File: src/rtl/axis_bram_reader.sv
// axis_bram_reader
//   Streams BRAM contents out on an AXI4-Stream master. It reads addresses
//   0..cfg_data in order. With CONTINUOUS=1 it wraps to 0 and keeps reading.
//   With CONTINUOUS=0 it makes one pass and then stops.
//
//   Every read is issued against a credit. The credit pool is the free space
//   in a 4-entry output FIFO minus the reads still in flight. Because of this,
//   BRAM latency and downstream backpressure never drop or duplicate a word.
//
// Ports
//   aclk, aresetn   clock, asynchronous active-low reset
//   cfg_data        last address of the read window (inclusive), held stable while running
//   sts_data        address of the next word to be accepted on m_axis
//   m_axis_*        AXI4-Stream master (tdata, tvalid, tready, tlast)
//   b_bram_clk/rst  clock and reset forwarded to the BRAM port
//   b_bram_en       read enable, one read per high cycle
//   b_bram_addr     read address
//   b_bram_rdata    read data, valid BRAM_LATENCY cycles after en
module axis_bram_reader #(
   parameter int AXIS_TDATA_WIDTH = 32,
   parameter int BRAM_DATA_WIDTH  = 32,
   parameter int BRAM_ADDR_WIDTH  = 10,
   parameter int BRAM_LATENCY     = 1,
   parameter int CONTINUOUS       = 1
) (
   input  logic                        aclk,
   input  logic                        aresetn,
   input  logic [BRAM_ADDR_WIDTH-1:0]  cfg_data,
   output logic [BRAM_ADDR_WIDTH-1:0]  sts_data,
   output logic [AXIS_TDATA_WIDTH-1:0] m_axis_tdata,
   output logic                        m_axis_tvalid,
   input  logic                        m_axis_tready,
   output logic                        m_axis_tlast,
   output logic                        b_bram_clk,
   output logic                        b_bram_rst,
   output logic                        b_bram_en,
   output logic [BRAM_ADDR_WIDTH-1:0]  b_bram_addr,
   input  logic [BRAM_DATA_WIDTH-1:0]  b_bram_rdata
);

   localparam int FIFO_DEPTH = 4;
   localparam int LAT        = BRAM_LATENCY;

   typedef enum logic {
      ST_RUN  = 1'b0,
      ST_DONE = 1'b1
   } state_t;

   state_t                     state_reg, state_next;
   logic [BRAM_ADDR_WIDTH-1:0] rd_addr_reg, rd_addr_next;
   logic [BRAM_ADDR_WIDTH-1:0] out_addr_reg;

   // Each tag stage is {valid, last} for one outstanding BRAM read.
   logic [LAT-1:0]             tag_valid_reg, tag_valid_next;
   logic [LAT-1:0]             tag_last_reg, tag_last_next;

   logic [BRAM_DATA_WIDTH-1:0] fifo_data_reg [FIFO_DEPTH];
   logic [FIFO_DEPTH-1:0]      fifo_last_reg;
   logic [1:0]                 wr_ptr_reg, rd_ptr_reg;
   logic [2:0]                 fifo_count_reg;

   logic [2:0]                 in_flight;
   logic                       credit_ok;
   logic                       addr_is_last;
   logic                       issue;
   logic                       fifo_wr;
   logic                       fifo_pop;

   assign b_bram_clk = aclk;
   assign b_bram_rst = ~aresetn;

   // Reads still travelling through the BRAM pipeline.
   always_comb begin
      in_flight = '0;
      for (int i = 0; i < LAT; i++) begin
         in_flight = in_flight + {2'b00, tag_valid_reg[i]};
      end
   end

   // A read may issue only if its word is guaranteed a FIFO slot on arrival.
   // The pop of this cycle is ignored on purpose. This keeps the credit path
   // independent of m_axis_tready and still sustains one word per cycle.
   assign credit_ok    = ({1'b0, fifo_count_reg} + {1'b0, in_flight}) < 4'd4;
   assign addr_is_last = (rd_addr_reg == cfg_data);

   // ---------------- FSM: state register ----------------
   always_ff @(posedge aclk or negedge aresetn) begin
      if (!aresetn) begin
         state_reg <= ST_RUN;
      end else begin
         state_reg <= state_next;
      end
   end

   // ---------------- FSM: next state ----------------
   always_comb begin
      state_next = state_reg;
      if ((state_reg == ST_RUN) && issue && addr_is_last && (CONTINUOUS == 0)) begin
         state_next = ST_DONE;
      end
   end

   // ---------------- FSM: outputs ----------------
   // The enable is gated by aresetn. This keeps en low for the whole time
   // reset is held, not only after the first edge.
   always_comb begin
      issue = 1'b0;
      if ((state_reg == ST_RUN) && credit_ok && aresetn) begin
         issue = 1'b1;
      end
   end

   assign b_bram_en   = issue;
   assign b_bram_addr = rd_addr_reg;

   // Read address: wrap after the last address of the window. cfg_data is
   // compared live, so a lowered window runs on to all-ones before wrapping.
   always_comb begin
      rd_addr_next = rd_addr_reg;
      if (issue) begin
         rd_addr_next = addr_is_last ? '0 : rd_addr_reg + BRAM_ADDR_WIDTH'(1);
      end
   end

   always_ff @(posedge aclk or negedge aresetn) begin
      if (!aresetn) begin
         rd_addr_reg <= '0;
      end else begin
         rd_addr_reg <= rd_addr_next;
      end
   end

   // Tag pipeline, one stage per cycle of BRAM latency.
   generate
      for (genvar gi = 0; gi < LAT; gi++) begin : g_tag
         if (gi == 0) begin : g_head
            assign tag_valid_next[gi] = issue;
            assign tag_last_next[gi]  = issue & addr_is_last;
         end else begin : g_shift
            assign tag_valid_next[gi] = tag_valid_reg[gi-1];
            assign tag_last_next[gi]  = tag_last_reg[gi-1];
         end
      end
   endgenerate

   always_ff @(posedge aclk or negedge aresetn) begin
      if (!aresetn) begin
         tag_valid_reg <= '0;
         tag_last_reg  <= '0;
      end else begin
         tag_valid_reg <= tag_valid_next;
         tag_last_reg  <= tag_last_next;
      end
   end

   // rdata is captured only on the edge where its tag leaves the pipeline.
   // The credit check guarantees this write always finds room.
   assign fifo_wr  = tag_valid_reg[LAT-1];
   assign fifo_pop = m_axis_tvalid & m_axis_tready;

   always_ff @(posedge aclk or negedge aresetn) begin
      if (!aresetn) begin
         wr_ptr_reg     <= '0;
         rd_ptr_reg     <= '0;
         fifo_count_reg <= '0;
         fifo_last_reg  <= '0;
         for (int i = 0; i < FIFO_DEPTH; i++) begin
            fifo_data_reg[i] <= '0;
         end
      end else begin
         if (fifo_wr) begin
            fifo_data_reg[wr_ptr_reg] <= b_bram_rdata;
            fifo_last_reg[wr_ptr_reg] <= tag_last_reg[LAT-1];
            wr_ptr_reg                <= wr_ptr_reg + 2'd1;
         end
         if (fifo_pop) begin
            rd_ptr_reg <= rd_ptr_reg + 2'd1;
         end
         case ({fifo_wr, fifo_pop})
            2'b10:   fifo_count_reg <= fifo_count_reg + 3'd1;
            2'b01:   fifo_count_reg <= fifo_count_reg - 3'd1;
            default: fifo_count_reg <= fifo_count_reg;
         endcase
      end
   end

   // The FIFO head is a register. It holds while stalled because rd_ptr
   // moves only on a pop.
   assign m_axis_tvalid = (fifo_count_reg != 3'd0);
   assign m_axis_tdata  = fifo_data_reg[rd_ptr_reg];
   assign m_axis_tlast  = fifo_last_reg[rd_ptr_reg] & m_axis_tvalid;

   // Output position follows the accepted words. It wraps on the tlast word,
   // so it stays consistent with the read side.
   always_ff @(posedge aclk or negedge aresetn) begin
      if (!aresetn) begin
         out_addr_reg <= '0;
      end else if (fifo_pop) begin
         out_addr_reg <= m_axis_tlast ? '0 : out_addr_reg + BRAM_ADDR_WIDTH'(1);
      end
   end

   assign sts_data = out_addr_reg;

endmodule

File: config.mk
export PLATFORM = asap7
export DESIGN_NAME = axis_bram_reader
export DESIGN_NICKNAME = d
export VERILOG_FILES = /design/src/rtl/axis_bram_reader.sv
export SDC_FILE = /design/constraint.sdc
export NUM_CORES = 1
export LEC_CHECK = 0
export BUFFER_PORTS_ARGS = -buffer_cell BUFx2_ASAP7_75t_R
export CAP_MARGIN = 15
export CORE_MARGIN = 1
export CORE_UTILIZATION = 54
export CORNER = BC
export CTS_CLUSTER_DIAMETER = 5
export DETAILED_ROUTE_END_ITERATION = 10
export PLACE_DENSITY = 0.79
export SLEW_MARGIN = 25
export SYNTH_ARGS = -nofsm -noshare
export SYNTH_HDL_FRONTEND = slang
export SYNTH_SLANG_ARGS = --single-unit
export TNS_END_PERCENT = 30
File: constraint.sdc
# times in ps, capacitances in fF
create_clock -name aclk -period 180 [get_ports aclk]
set_input_delay 36 -clock aclk [delete_from_list [all_inputs] [get_ports aclk]]
set_output_delay 36 -clock aclk [all_outputs]
set_load 10 [all_outputs]
After elaboration in Yosys (flattened, before gate mapping). Index checks and enable logic that the tools add are counted.

Bits of input ports: 45. Output and inout port bits: 57. Bits in registers: 161.

Bitwise gates (word level): 6. Reductions and logical operators: 5. Order comparisons: 7. Add/sub/neg operators: 7. Muxes and demuxes: 15. Equal/unequal tests: 3.

Operators with widths (number): $bwmux 128 (1); $mux 32 (3); $bmux 32 s2 (1); $demux 32 s2 (1); $add 10x1->10 const B (2); $mux 10 (2); $eq 10x10->1 (1); $ge 3x3->1 const B (2); $lt 2x3->1 const B (2); $not 2->3 (2); $pmux 3 s2 (1); $add 2x1->2 const B (2); $add 3x1->4 (1); $bwmux 4 (1); $lt 4x3->1 const B (1); $add 3x1->3 const B (1); $and 1x1->1 (3); $logic_and 1x1->1 (3); $lt 3x1->1 const B (1); $mux 1 (3); $reduce_bool 3->1 (1); $sub 3x1->3 const B (1); $bmux 1 s2 (1); $demux 1 s2 (1); 5 further kinds (5).

Logic depth before layout (Yosys ltp). Gate-level depths: netlist (run 1).

Depth after elaboration: 6. Mapped depth: 7.

==> impl_metrics.tcl, run 1 <==
set metrics [dict create \
    status "complete, but fails checks" \
    violations "negative setup slack" \
    crit_arrival_ps 210 \
    clk_transition_reported_paths_ps 15 \
    yosysSeqAreaShare_pct 50.32 \
    row_count 55 \
    grt_usage_pct 9.945 \
    grt_max_degree 83 \
    swShare_pct 43.50 \
    setup_viol 45 \
    hp-start "b_bram_rdata[29]" \
    yosysMostFrequentCell "DFFASRHQNx1" \
    cpMostUsedCell "BUFx6f" \
    worst_slew_pin_slew_ps 187.2 \
    critical_path.max_stage_delay_ps 45 \
    async_flop_share_pct 100.0 \
    synthTopCellsByArea "DFFASRHQNx1 (50%), AO21x1 (12%), NOR2x1 (9.4%)" \
    regToRegEndpoint "sts_data[9]" \
    hp-class "primary input to register" \
    gp_congestion 0.5588 \
    dr_wl_m3_um 1129 \
    r2r_cells 6 \
    power_frac_comb_pct 57.6 \
    pwr_density_cell_nw_per_um2 61580 \
    setup_slack_ps -66.46 \
    slew_headroom_pct 41.49 \
    post-route-min-period_ps 246.5 \
    ys_types 34 \
    m2_length_um 857 \
    end_kind "output pin" \
    min_to "fifo_data_reg[93]" \
    p_int_mw 5.249 \
    switching_power_mw 4.041 \
    port_buffers 101 \
    finalMaxSlewViolations 0 \
    yosysWarnings 1 \
    synth_cells 817 \
    core_area_um2 222.1 \
    grt_pass1_vias 7555 \
    layout.nets 1150 \
    syn_avg_cell_area_um2 0.1484 \
    start_util_pct 54.60 \
    design_area_um2 150.8 \
    min_path_cells 2 \
    dr.first_iter.drc_count 217 \
    fill_cells 1140 \
    avgViaCountPerCell 6.588 \
    drv_cap 0 \
    m4_length_um 243 \
    place_inst 1194 \
    ios 102 \
    r2r-start "rd_ptr_reg[0]" \
    cts-root-buf "BUFx4" \
    drtPass1Iterations 4 \
    die_w_um 16.99 \
    path_class "register to output pin" \
    synthTopCellsByCount "DFFASRHQNx1 (161), AO21x1 (160), NOR2x1 (130)" \
    seqCellArea_um2 61.03 \
    dp_hpwl_um 1628 \
    clock_skew_ps 4.919 \
    clk_path_buf_depth 2 \
    fin_util_pct 67.91 \
    crit_path_top_delay_cell "DFFASRHQNx1" \
    finalCritPeriodShare_pct 136.9 \
    multi_input_area_um2 53.25 \
    ant_nets 0 \
    cp_cell_sequence "BUFx6f > BUFx6f > NAND2x1 > OA211x2 > AO21x2 > BUFx3" \
    ys_ff_latch 161 \
    hold_violations 0 \
    wl_per_cell_um 1.874 \
    synth_flop_cell "DFFASRHQNx1" \
    synth_area_um2 121.3 \
    grt_overflow 0 \
    grt_pass1_wl_um 3718 \
    worstPathMaxFanout 20 \
    cp.required_ps 144 \
    die_h_um 16.99 \
    fin_hold_ws_ps 3.094 \
    path_delay_family "buffers and inverters" \
    drive_gt1_share_pct 32.92 \
    ir_drop_mv 20.40 \
    crit_buf_inv 3 \
    clock_latency_ps 49 \
    wirelength_um 2301 \
    cts_tree "done" \
    drc 0 \
    max_freq_mhz 4057 \
    die_area_um2 288.5 \
    synth.top_cell.area_share_pct 50.32 \
    syn2layout_area_growth_pct 24.38 \
    p_leak_nw 77.24 \
    rsz0062_at_grt "true" \
    seq_power_share_pct 28.7 \
    htreeDepth 4 \
    tns_ps -2110 \
    start_kind "register" \
    reg2reg_slack_ps -3 \
    vias 8090 \
    place_area_um2 141.6 \
    numCtsBuffers 17 \
    synth.largest_area_cell "DFFASRHQNx1" \
    diodes 0 \
    final_cell_count_no_fill 1228 \
    clkPwrFrac_pct 13.7 \
    largest_register_ffs 128 \
]
==> layer usage <==
layer | share of wire, % | GRT usage (%)
M7 | 0 | 0
M3 | 49 | 19.38
M6 | 0 | 0
M5 | 3.1 | 2.806
M2 | 37 | 24.00
M4 | 11 | 2.901
==> cells in the final DEF (no fill, tap or decap), drive strengths merged <==
master and n:
OR4 8, NOR3 1, OR5 4, AO211 2
XOR2 2, AO221 1, OR2 33, AND2 16
XNOR2 23, CKINVDC 7, AOI21 1, AO21 161
BUF 180, OA211 33, OA21 7, DFFASRHQN 161
NAND2 41, OAI21 41, AND3 17, TIEHI 161
INV 72, NOR2 130, AND5 1, OR3 15
==> per-stage QoR <==
stage | setup WS, ps | power, mW
CTS | -66.25 | 9.297
global route | -73.01 | 9.569
floorplan | -7.436 | 6.894
global placement | -17.06 | 7.747
finish | -66.46 | 9.290
detailed placement | -18.07 | 7.785
==> worst register-to-register path, stage delays in order, from the launching register on <==
cell and delay, ps:
DFFASRHQNx1 46, BUFx6f 21, INVx2 16, AO211x2 27
BUFx3 14, AO21x2 23, AND3x1 22
==> kinds of logic after synthesis <==
kind of cell / share of synthesized area, %
XOR/XNOR: 3.342
other: 0.03607
AO/OA/AOI/OAI: 19.94
AND/OR/NAND/NOR: 20.19
buffers and inverters: 6.167
flip-flops: 50.32
==> area by class of cell <==
class / instances / area share [%]
sequential: 161 / 40.46
multi-input combinational: 537 / 35.30
timing repair buffer: 162 / 10.94
tie: 161 / 4.668
clock buffer: 18 / 2.339
tap: 110 / 2.126
clock inverter: 15 / 2.088
inverter: 64 / 2.078
==> worst max path at each step <==
stage	startpoint	endpoint	slack (ps)	depth (start not counted)
3_3_place_gp	rd_ptr_reg[0]	m_axis_tdata[28]	-17	6
5_1_grt	rd_ptr_reg[0]	m_axis_tdata[3]	-73	6
4_1_cts	rd_ptr_reg[0]	m_axis_tdata[9]	-66	6
6_report	rd_ptr_reg[0]	m_axis_tdata[10]	-66	6
2_1_floorplan	rd_ptr_reg[0]	m_axis_tdata[0]	-7	5
3_5_place_dp	rd_ptr_reg[0]	m_axis_tdata[9]	-18	6
==> what timing repair did <==
action,4_1_cts,5_1_grt
hold endpoints to repair,3,2
setup endpoints to repair,66,68
setup buffers,0,0
resized for setup,107,12
hold buffers,1,1
pin swaps,2,7
==> power by group through the flow <==
stage	Clock [mW]	Combinational, mW	Sequential [mW]
2_1_floorplan	0.0410	4.21	2.65
3_3_place_gp	0.0410	5.02	2.68
3_5_place_dp	0.0410	5.06	2.68
4_1_cts	1.29	5.35	2.66
5_1_grt	1.33	5.54	2.70
6_report	1.28	5.35	2.66
Note: power is estimated with default switching activity, not from simulation.
==> inputs of run 2 (changes only) <==
--- a/config.mk
+++ b/config.mk
@@ -5,14 +5,17 @@
 export SDC_FILE = /design/constraint.sdc
 export NUM_CORES = 1
 export LEC_CHECK = 0
+export ABC_CLOCK_PERIOD_IN_PS = 180
 export BUFFER_PORTS_ARGS = -buffer_cell BUFx2_ASAP7_75t_R
 export CAP_MARGIN = 15
 export CORE_MARGIN = 1
-export CORE_UTILIZATION = 54
+export CORE_UTILIZATION = 55
 export CORNER = BC
+export CTS_BUF_LIST = BUFx2_ASAP7_75t_R
 export CTS_CLUSTER_DIAMETER = 5
 export DETAILED_ROUTE_END_ITERATION = 10
-export PLACE_DENSITY = 0.79
+export PLACE_DENSITY = 0.8
+export REMOVE_ABC_BUFFERS = 1
 export SLEW_MARGIN = 25
 export SYNTH_ARGS = -nofsm -noshare
 export SYNTH_HDL_FRONTEND = slang
==> run 2 against run 1 <==
- the run still ends with negative setup slack unresolved
- clock skew increased by 7.8 ps
- critical path depth unchanged
- worst setup slack improved by 3.4 ps
- utilization increased by 4.0 points
- highest routed layer unchanged
- flip-flop and latch count unchanged
- clock power decreased by 34%
- critical path type unchanged
- largest cell class unchanged
- clock-buffer cell count increased by 2
- largest power group unchanged
- combinational power increased by 5.2%
==> impl_metrics.tcl, run 2 (same netlist as run 1, synthesis figures left out) <==
set metrics [dict create \
    status "complete, but fails checks" \
    violations "negative setup slack" \
    clkPwrFrac_pct 9.2 \
    die_h_um 16.85 \
    path_class "register to output pin" \
    fin_hold_ws_ps 28.47 \
    slew_headroom_pct 21.62 \
    cts-root-buf "BUFx2" \
    die_w_um 16.85 \
    largest_register_ffs 128 \
    switching_power_mw 4.038 \
    hp-start "b_bram_rdata[29]" \
    hold_violations 0 \
    p_leak_nw 81.06 \
    grt_usage_pct 10.26 \
    finalCritPeriodShare_pct 135.0 \
    diodes 0 \
    clock_latency_ps 42 \
    cts_tree "done" \
    clock_skew_ps 12.73 \
    max_freq_mhz 4114 \
    drive_gt1_share_pct 35.39 \
    cp.required_ps 144 \
    dr_wl_m3_um 1233 \
    drc 0 \
    seq_power_share_pct 29.2 \
    m2_length_um 822 \
    cpMostUsedCell "BUFx3" \
    worstPathMaxFanout 8 \
    r2r-start "fifo_count_reg[0]" \
    grt_overflow 0 \
    gp_congestion 0.5567 \
    post-route-min-period_ps 243.1 \
    htreeDepth 4 \
    swShare_pct 44.21 \
    vias 8559 \
    numCtsBuffers 17 \
    port_buffers 101 \
    core_area_um2 215.7 \
    crit_arrival_ps 207 \
    rsz0062_at_grt "true" \
    avgViaCountPerCell 6.539 \
    cp_cell_sequence "BUFx3 > BUFx3 > NAND2x1 > OA211x2 > AO21x1 > BUFx4f" \
    ant_nets 0 \
    layout.nets 1234 \
    setup_viol 62 \
    die_area_um2 283.9 \
    dr.first_iter.drc_count 223 \
    ir_drop_mv 20.42 \
    drv_cap 0 \
    wirelength_um 2376 \
    worst_slew_pin_slew_ps 250.8 \
    fill_cells 1075 \
    grt_pass1_wl_um 3818 \
    dp_hpwl_um 1620 \
    m4_length_um 239 \
    path_delay_family "buffers and inverters" \
    end_kind "output pin" \
    critical_path.max_stage_delay_ps 50 \
    crit_buf_inv 3 \
    drtPass1Iterations 4 \
    ios 102 \
    grt_max_degree 97 \
    final_cell_mix "DFFASRHQNx1 (161), TIEHIx1 (161), AO21x1 (160)" \
    finalMaxSlewViolations 0 \
    start_util_pct 56.22 \
    clk_path_buf_depth 2 \
    hp-class "primary input to register" \
    setup_slack_ps -63.08 \
    wl_per_cell_um 1.815 \
    cp-startpoint "rd_ptr_reg[0]" \
    crit_path_top_delay_cell "DFFASRHQNx1" \
    dp_worst_setup_slack_ps -17.14 \
    clk_transition_reported_paths_ps 36 \
    power_frac_comb_pct 61.6 \
    p_int_mw 5.096 \
    pwr_density_cell_nw_per_um2 58850 \
    start_kind "register" \
    grt_pass1_vias 7934 \
    syn2layout_area_growth_pct 27.98 \
    row_count 54 \
]
run 2: changes by cell type in the layout (fill, tap and decap cells not counted), moves of 3 or more:
cell | before | now
AO21x1 | 130 | 160
AO21x2 | 31 | 1
BUFx10 | 16 | 1
BUFx12f | 1 | 7
BUFx2 | 48 | 130
BUFx4f | 13 | 6
BUFx6f | 44 | 62
CKINVDCx5p33 | 3 | 0
CKINVDCx6p67 | 4 | 0
INVx3 | 3 | 8
INVx5 | 4 | 7
run 2: what timing repair did:
item	4_1_cts	5_1_grt
gates cloned	0	1
hold buffers	70	0
endpoints found under the hold margin	131	0
gates resized for setup	164	31
setup buffers	1	12
setup endpoints to repair	90	172
pin swaps	4	15
run 2: per-stage QoR:
step	util (%)	instance area (um^2)	total power, mW	instances	TNS, ps
after floorplan	-	123.7	6.483	923	-22191
after CTS	70.81	152.8	8.909	1296	-3026
after global routing	71.95	155.2	9.400	1309	-2757
final	71.95	155.2	9.134	1309	-2222
after global placement	65.39	141.1	7.673	1194	-432.7
after detailed placement	65.39	141.1	7.722	1194	-482.9
run 2: final cells by class:
class	instances	area, um^2	area share [%]
clock buffer	20	1.808	1.165
multi-input combinational	537	53.14	34.24
timing repair buffer	244	24.52	15.80
tap	108	3.149	2.029
inverter	64	3.251	2.095
sequential	161	61.03	39.32
clock inverter	14	1.254	0.8079
tie	161	7.042	4.537
run 2: power groups by stage:
| stage | Sequential, mW | Combinational (mW) | Clock (mW) |
|---|---|---|---|
| 4_1_cts | 2.66 | 5.49 | 0.760 |
| 2_1_floorplan | 2.80 | 3.69 | 0 |
| 6_report | 2.66 | 5.63 | 0.843 |
| 3_3_place_gp | 2.69 | 4.95 | 0.0410 |
| 5_1_grt | 2.70 | 5.81 | 0.892 |
| 3_5_place_dp | 2.69 | 4.99 | 0.0410 |
run 2: path summary, 6_finish.rpt:
kind                                          end  slack (ps)  cells after the start
worst max-delay path              m_axis_tdata[1]         -63                      6
worst min-delay path            fifo_data_reg[29]          28                      4
worst max register to register     b_bram_addr[9]         -24                      6
worst min register to register   fifo_last_reg[1]          42                      1
max in group asynchronous       fifo_data_reg[23]          55                      5
min in group asynchronous             sts_data[7]          43                      5
run 2: metal layers:
layer | GRT usage (%) | share of wire [%] | up-vias
M1 | - | - | 3266
M2 | 23.78 | 35 | 4707
M3 | 21.10 | 52 | 500
M4 | 2.327 | 10 | 86
M5 | 3.085 | 3.4 | 0
M6 | 0 | 0 | 0
M7 | 0 | 0 | -
run 2: worst min-delay path, delay by kind of cell:
kind	cells	cell delay [ps]
AO/OA/AOI/OAI	1	15
buffers and inverters	3	37
==> inputs of run 3 (changes only) <==
--- a/config.mk
+++ b/config.mk
@@ -5,6 +5,7 @@
 export SDC_FILE = /design/constraint.sdc
 export NUM_CORES = 1
 export LEC_CHECK = 0
+export ABC_AREA = 1
 export ABC_CLOCK_PERIOD_IN_PS = 180
 export BUFFER_PORTS_ARGS = -buffer_cell BUFx2_ASAP7_75t_R
 export CAP_MARGIN = 15
@@ -13,6 +14,7 @@
 export CORNER = BC
 export CTS_BUF_LIST = BUFx2_ASAP7_75t_R
 export CTS_CLUSTER_DIAMETER = 5
+export CTS_CLUSTER_SIZE = 16
 export DETAILED_ROUTE_END_ITERATION = 10
 export PLACE_DENSITY = 0.8
 export REMOVE_ABC_BUFFERS = 1
==> run 3 against run 2 <==
- the run still ends with negative setup slack unresolved
- utilization up 0.65 points
- area after synthesis down 0.13%
- sequential share of layout area decreased by 0.35 points
- first-iteration DRC count is 5.8% lower
- flip-flop and latch count stayed put
- fmax fell by 7.4%
- worst setup slack lost 19 ps
- clock-buffer cell count is 1 higher
- via count is 3.2% higher
- clock skew shrank 7.0 ps
==> impl_metrics.tcl, run 3 <==
set metrics [dict create \
    status "complete, but fails checks" \
    violations "negative setup slack" \
    htreeDepth 4 \
    final_cell_mix "AO21x1 (201), DFFASRHQNx1 (161), TIEHIx1 (161)" \
    path_delay_family "flip-flops" \
    critical_path.max_stage_delay_ps 57 \
    cts_tree "done" \
    ir_drop_mv 23.79 \
    clock_latency_ps 61 \
    cp.required_ps 144 \
    yosysWarnings 1 \
    numCtsBuffers 17 \
    core_area_um2 215.7 \
    finalMaxSlewViolations 0 \
    synth_cells 816 \
    crit_buf_inv 3 \
    crit_arrival_ps 227 \
    drv_cap 0 \
    dp_worst_setup_slack_ps -24.01 \
    min_path_cells 4 \
    layout.nets 1249 \
    slew_headroom_pct 42.59 \
    synth_area_um2 121.1 \
    async_flop_share_pct 100.0 \
    synthSimpleGateAreaFrac_pct 19.24 \
    hp-start "b_bram_rdata[25]" \
    die_w_um 16.84 \
    worstPathMaxFanout 9 \
    pwr_density_cell_nw_per_um2 59990 \
    drc 0 \
    start_util_pct 56.14 \
    grt_overflow 0 \
    clk_path_buf_depth 2 \
    dr.first_iter.drc_count 210 \
    r2r_cells 8 \
    grt_pass1_vias 8189 \
    ios 102 \
    fin_util_pct 72.59 \
    wl_per_cell_um 1.889 \
    drtPass1Iterations 4 \
    regToRegEndpoint "sts_data[9]" \
    worst_slew_pin_slew_ps 183.7 \
    max_freq_mhz 3809 \
    p_leak_nw 78.73 \
    end_kind "output pin" \
    cpMostUsedCell "BUFx6f" \
    largest_register_ffs 128 \
    clock_skew_ps 5.712 \
    cp_cell_sequence "BUFx6f > BUFx6f > AO21x1 > AO21x1 > NAND2x1 > BUFx6f" \
    crit_path_top_delay_cell "DFFASRHQNx1" \
    switching_power_mw 4.174 \
    ys_ff_latch 161 \
    syn_avg_cell_area_um2 0.1484 \
    path_class "register to output pin" \
    synthTopCellsByCount "AO21x1 (201), DFFASRHQNx1 (161), NAND2x1 (121)" \
    reg2reg_slack_ps -31 \
    hp-class "primary input to register" \
    die_h_um 16.84 \
    grt_usage_pct 10.69 \
    synth_comb_area_leader "compound AO/OA/AOI/OAI gates" \
    yosysMostFrequentCell "AO21x1" \
    hold_violations 0 \
    die_area_um2 283.6 \
    dp_hpwl_um 1594 \
    avgViaCountPerCell 6.669 \
    top_layer_used "M5" \
    mostFrequentLayoutCell "AO21x1" \
    clkPwrFrac_pct 7.4 \
    synth_compound_area_share_pct 22.76 \
    gp_congestion 0.5604 \
    synth.largest_area_cell "DFFASRHQNx1" \
    swShare_pct 44.42 \
    synthTopCellsByArea "DFFASRHQNx1 (50%), AO21x1 (15%), NAND2x1 (8.7%)" \
    port_buffers 101 \
    power_frac_comb_pct 63.9 \
    dr_wl_m3_um 1308 \
    grt_max_degree 88 \
    clk_transition_reported_paths_ps 30 \
    synth_fa_ha_area_share_pct 0 \
    row_count 54 \
    start_kind "register" \
    synth_xor_area_share_pct 2.648 \
    vias 8836 \
    seq_power_share_pct 28.6 \
    grt_pass1_wl_um 3988 \
    min_to "fifo_data_reg[25]" \
    path_depth 6 \
    rsz0062_at_grt "true" \
    setup_slack_ps -82.51 \
    p_int_mw 5.222 \
    setup_viol 65 \
    drive_gt1_share_pct 34.92 \
    synth.top_cell.area_share_pct 50.39 \
    ant_nets 0 \
    synth_flop_cell "DFFASRHQNx1" \
    cts-root-buf "BUFx2" \
    yosysSeqAreaShare_pct 50.39 \
    m4_length_um 297 \
    wirelength_um 2503 \
    finalCritPeriodShare_pct 145.8 \
    post-route-min-period_ps 262.5 \
    syn2layout_area_growth_pct 29.30 \
    m2_length_um 845 \
    r2r-start "rd_ptr_reg[1]" \
    diodes 0 \
    ys_types 31 \
]
## run 3: cell count changes in the layout (fill, tap and decap cells not counted), sizes merged, moves of 10 or more
cell	previous run	this run
NOR3	1	11
AO21	161	201
NOR2	130	96
OA21	7	69
BUF	264	282
XNOR2	23	10
OA211	33	0
OR2	33	1
INV	78	47
OAI21	41	11
NAND2	41	123
AND3	17	7
OR3	15	0
## run 3: tightest hold or removal path, cell delays in order
cell    delay (ps)
BUFx2           10
BUFx2           12
BUFx2           13
OA21x2          16
## run 3: how the worst max path moves through the flow
stage | from | to | slack, ps
finish | rd_ptr_reg[1] | m_axis_tdata[3] | -83
global route | rd_ptr_reg[1] | m_axis_tdata[3] | -93
CTS | rd_ptr_reg[1] | m_axis_tdata[18] | -82
detailed placement | rd_ptr_reg[1] | m_axis_tdata[18] | -24
global placement | rd_ptr_reg[1] | m_axis_tdata[18] | -21
floorplan | rd_ptr_reg[1] | m_axis_tdata[13] | -277
## run 3: metrics by stage
stage               hold WS (ps)  TNS [ps]  power, mW  cells  instance area, um^2
CTS                       0.1465     -3110      9.276   1310                154.5
detailed placement         44.32    -669.9      7.973   1194                141.3
finish                     12.36     -3121      9.395   1325                156.6
global placement           43.60    -598.4      7.932   1194                141.3
floorplan                  19.10    -25675      6.825    923                123.8
global route               4.883     -3836      9.665   1325                156.6
## run 3: repair_timing
item                       CTS  global route
pin swaps                   16            34
gates cloned                 1             2
setup endpoints to repair   66           100
hold endpoints to repair   137            39
hold buffers                81            12
gates resized for setup    179            20
setup buffers                2             1
## run 3: cells by family (layout without fill, tap and decap cells)
family          Yosys count  in the layout
compound gates          294            294
xor+xnor                 20             20
buf+inv                  89            330
flops                   161            161
other cells               1            161
simple gates            251            251
## run 3: layout make-up
| type | count | area, um^2 |
|---|---|---|
| inverter | 36 | 2.027 |
| clock buffer | 21 | 1.531 |
| multi-input combinational | 565 | 54.68 |
| sequential | 161 | 61.03 |
| tap | 108 | 3.149 |
| timing repair buffer | 261 | 26.08 |
| clock inverter | 12 | 1.064 |
| fill | 1048 | 59.12 |
| tie | 161 | 7.042 |
## run 3: power groups by stage
stage	combinational [mW]	clock [mW]	sequential (mW)
6_report	6.01	0.697	2.69
5_1_grt	6.20	0.748	2.72
2_1_floorplan	4.04	0	2.78
3_3_place_gp	5.18	0.0410	2.71
3_5_place_dp	5.21	0.0410	2.72
4_1_cts	5.89	0.706	2.68
## run 3: routing by layer
metal	up-vias	track usage, %
M3	580	22.43
M1	3309	-
M6	0	0
M2	4877	24.10
M7	-	0
M5	0	2.238
M4	70	3.491
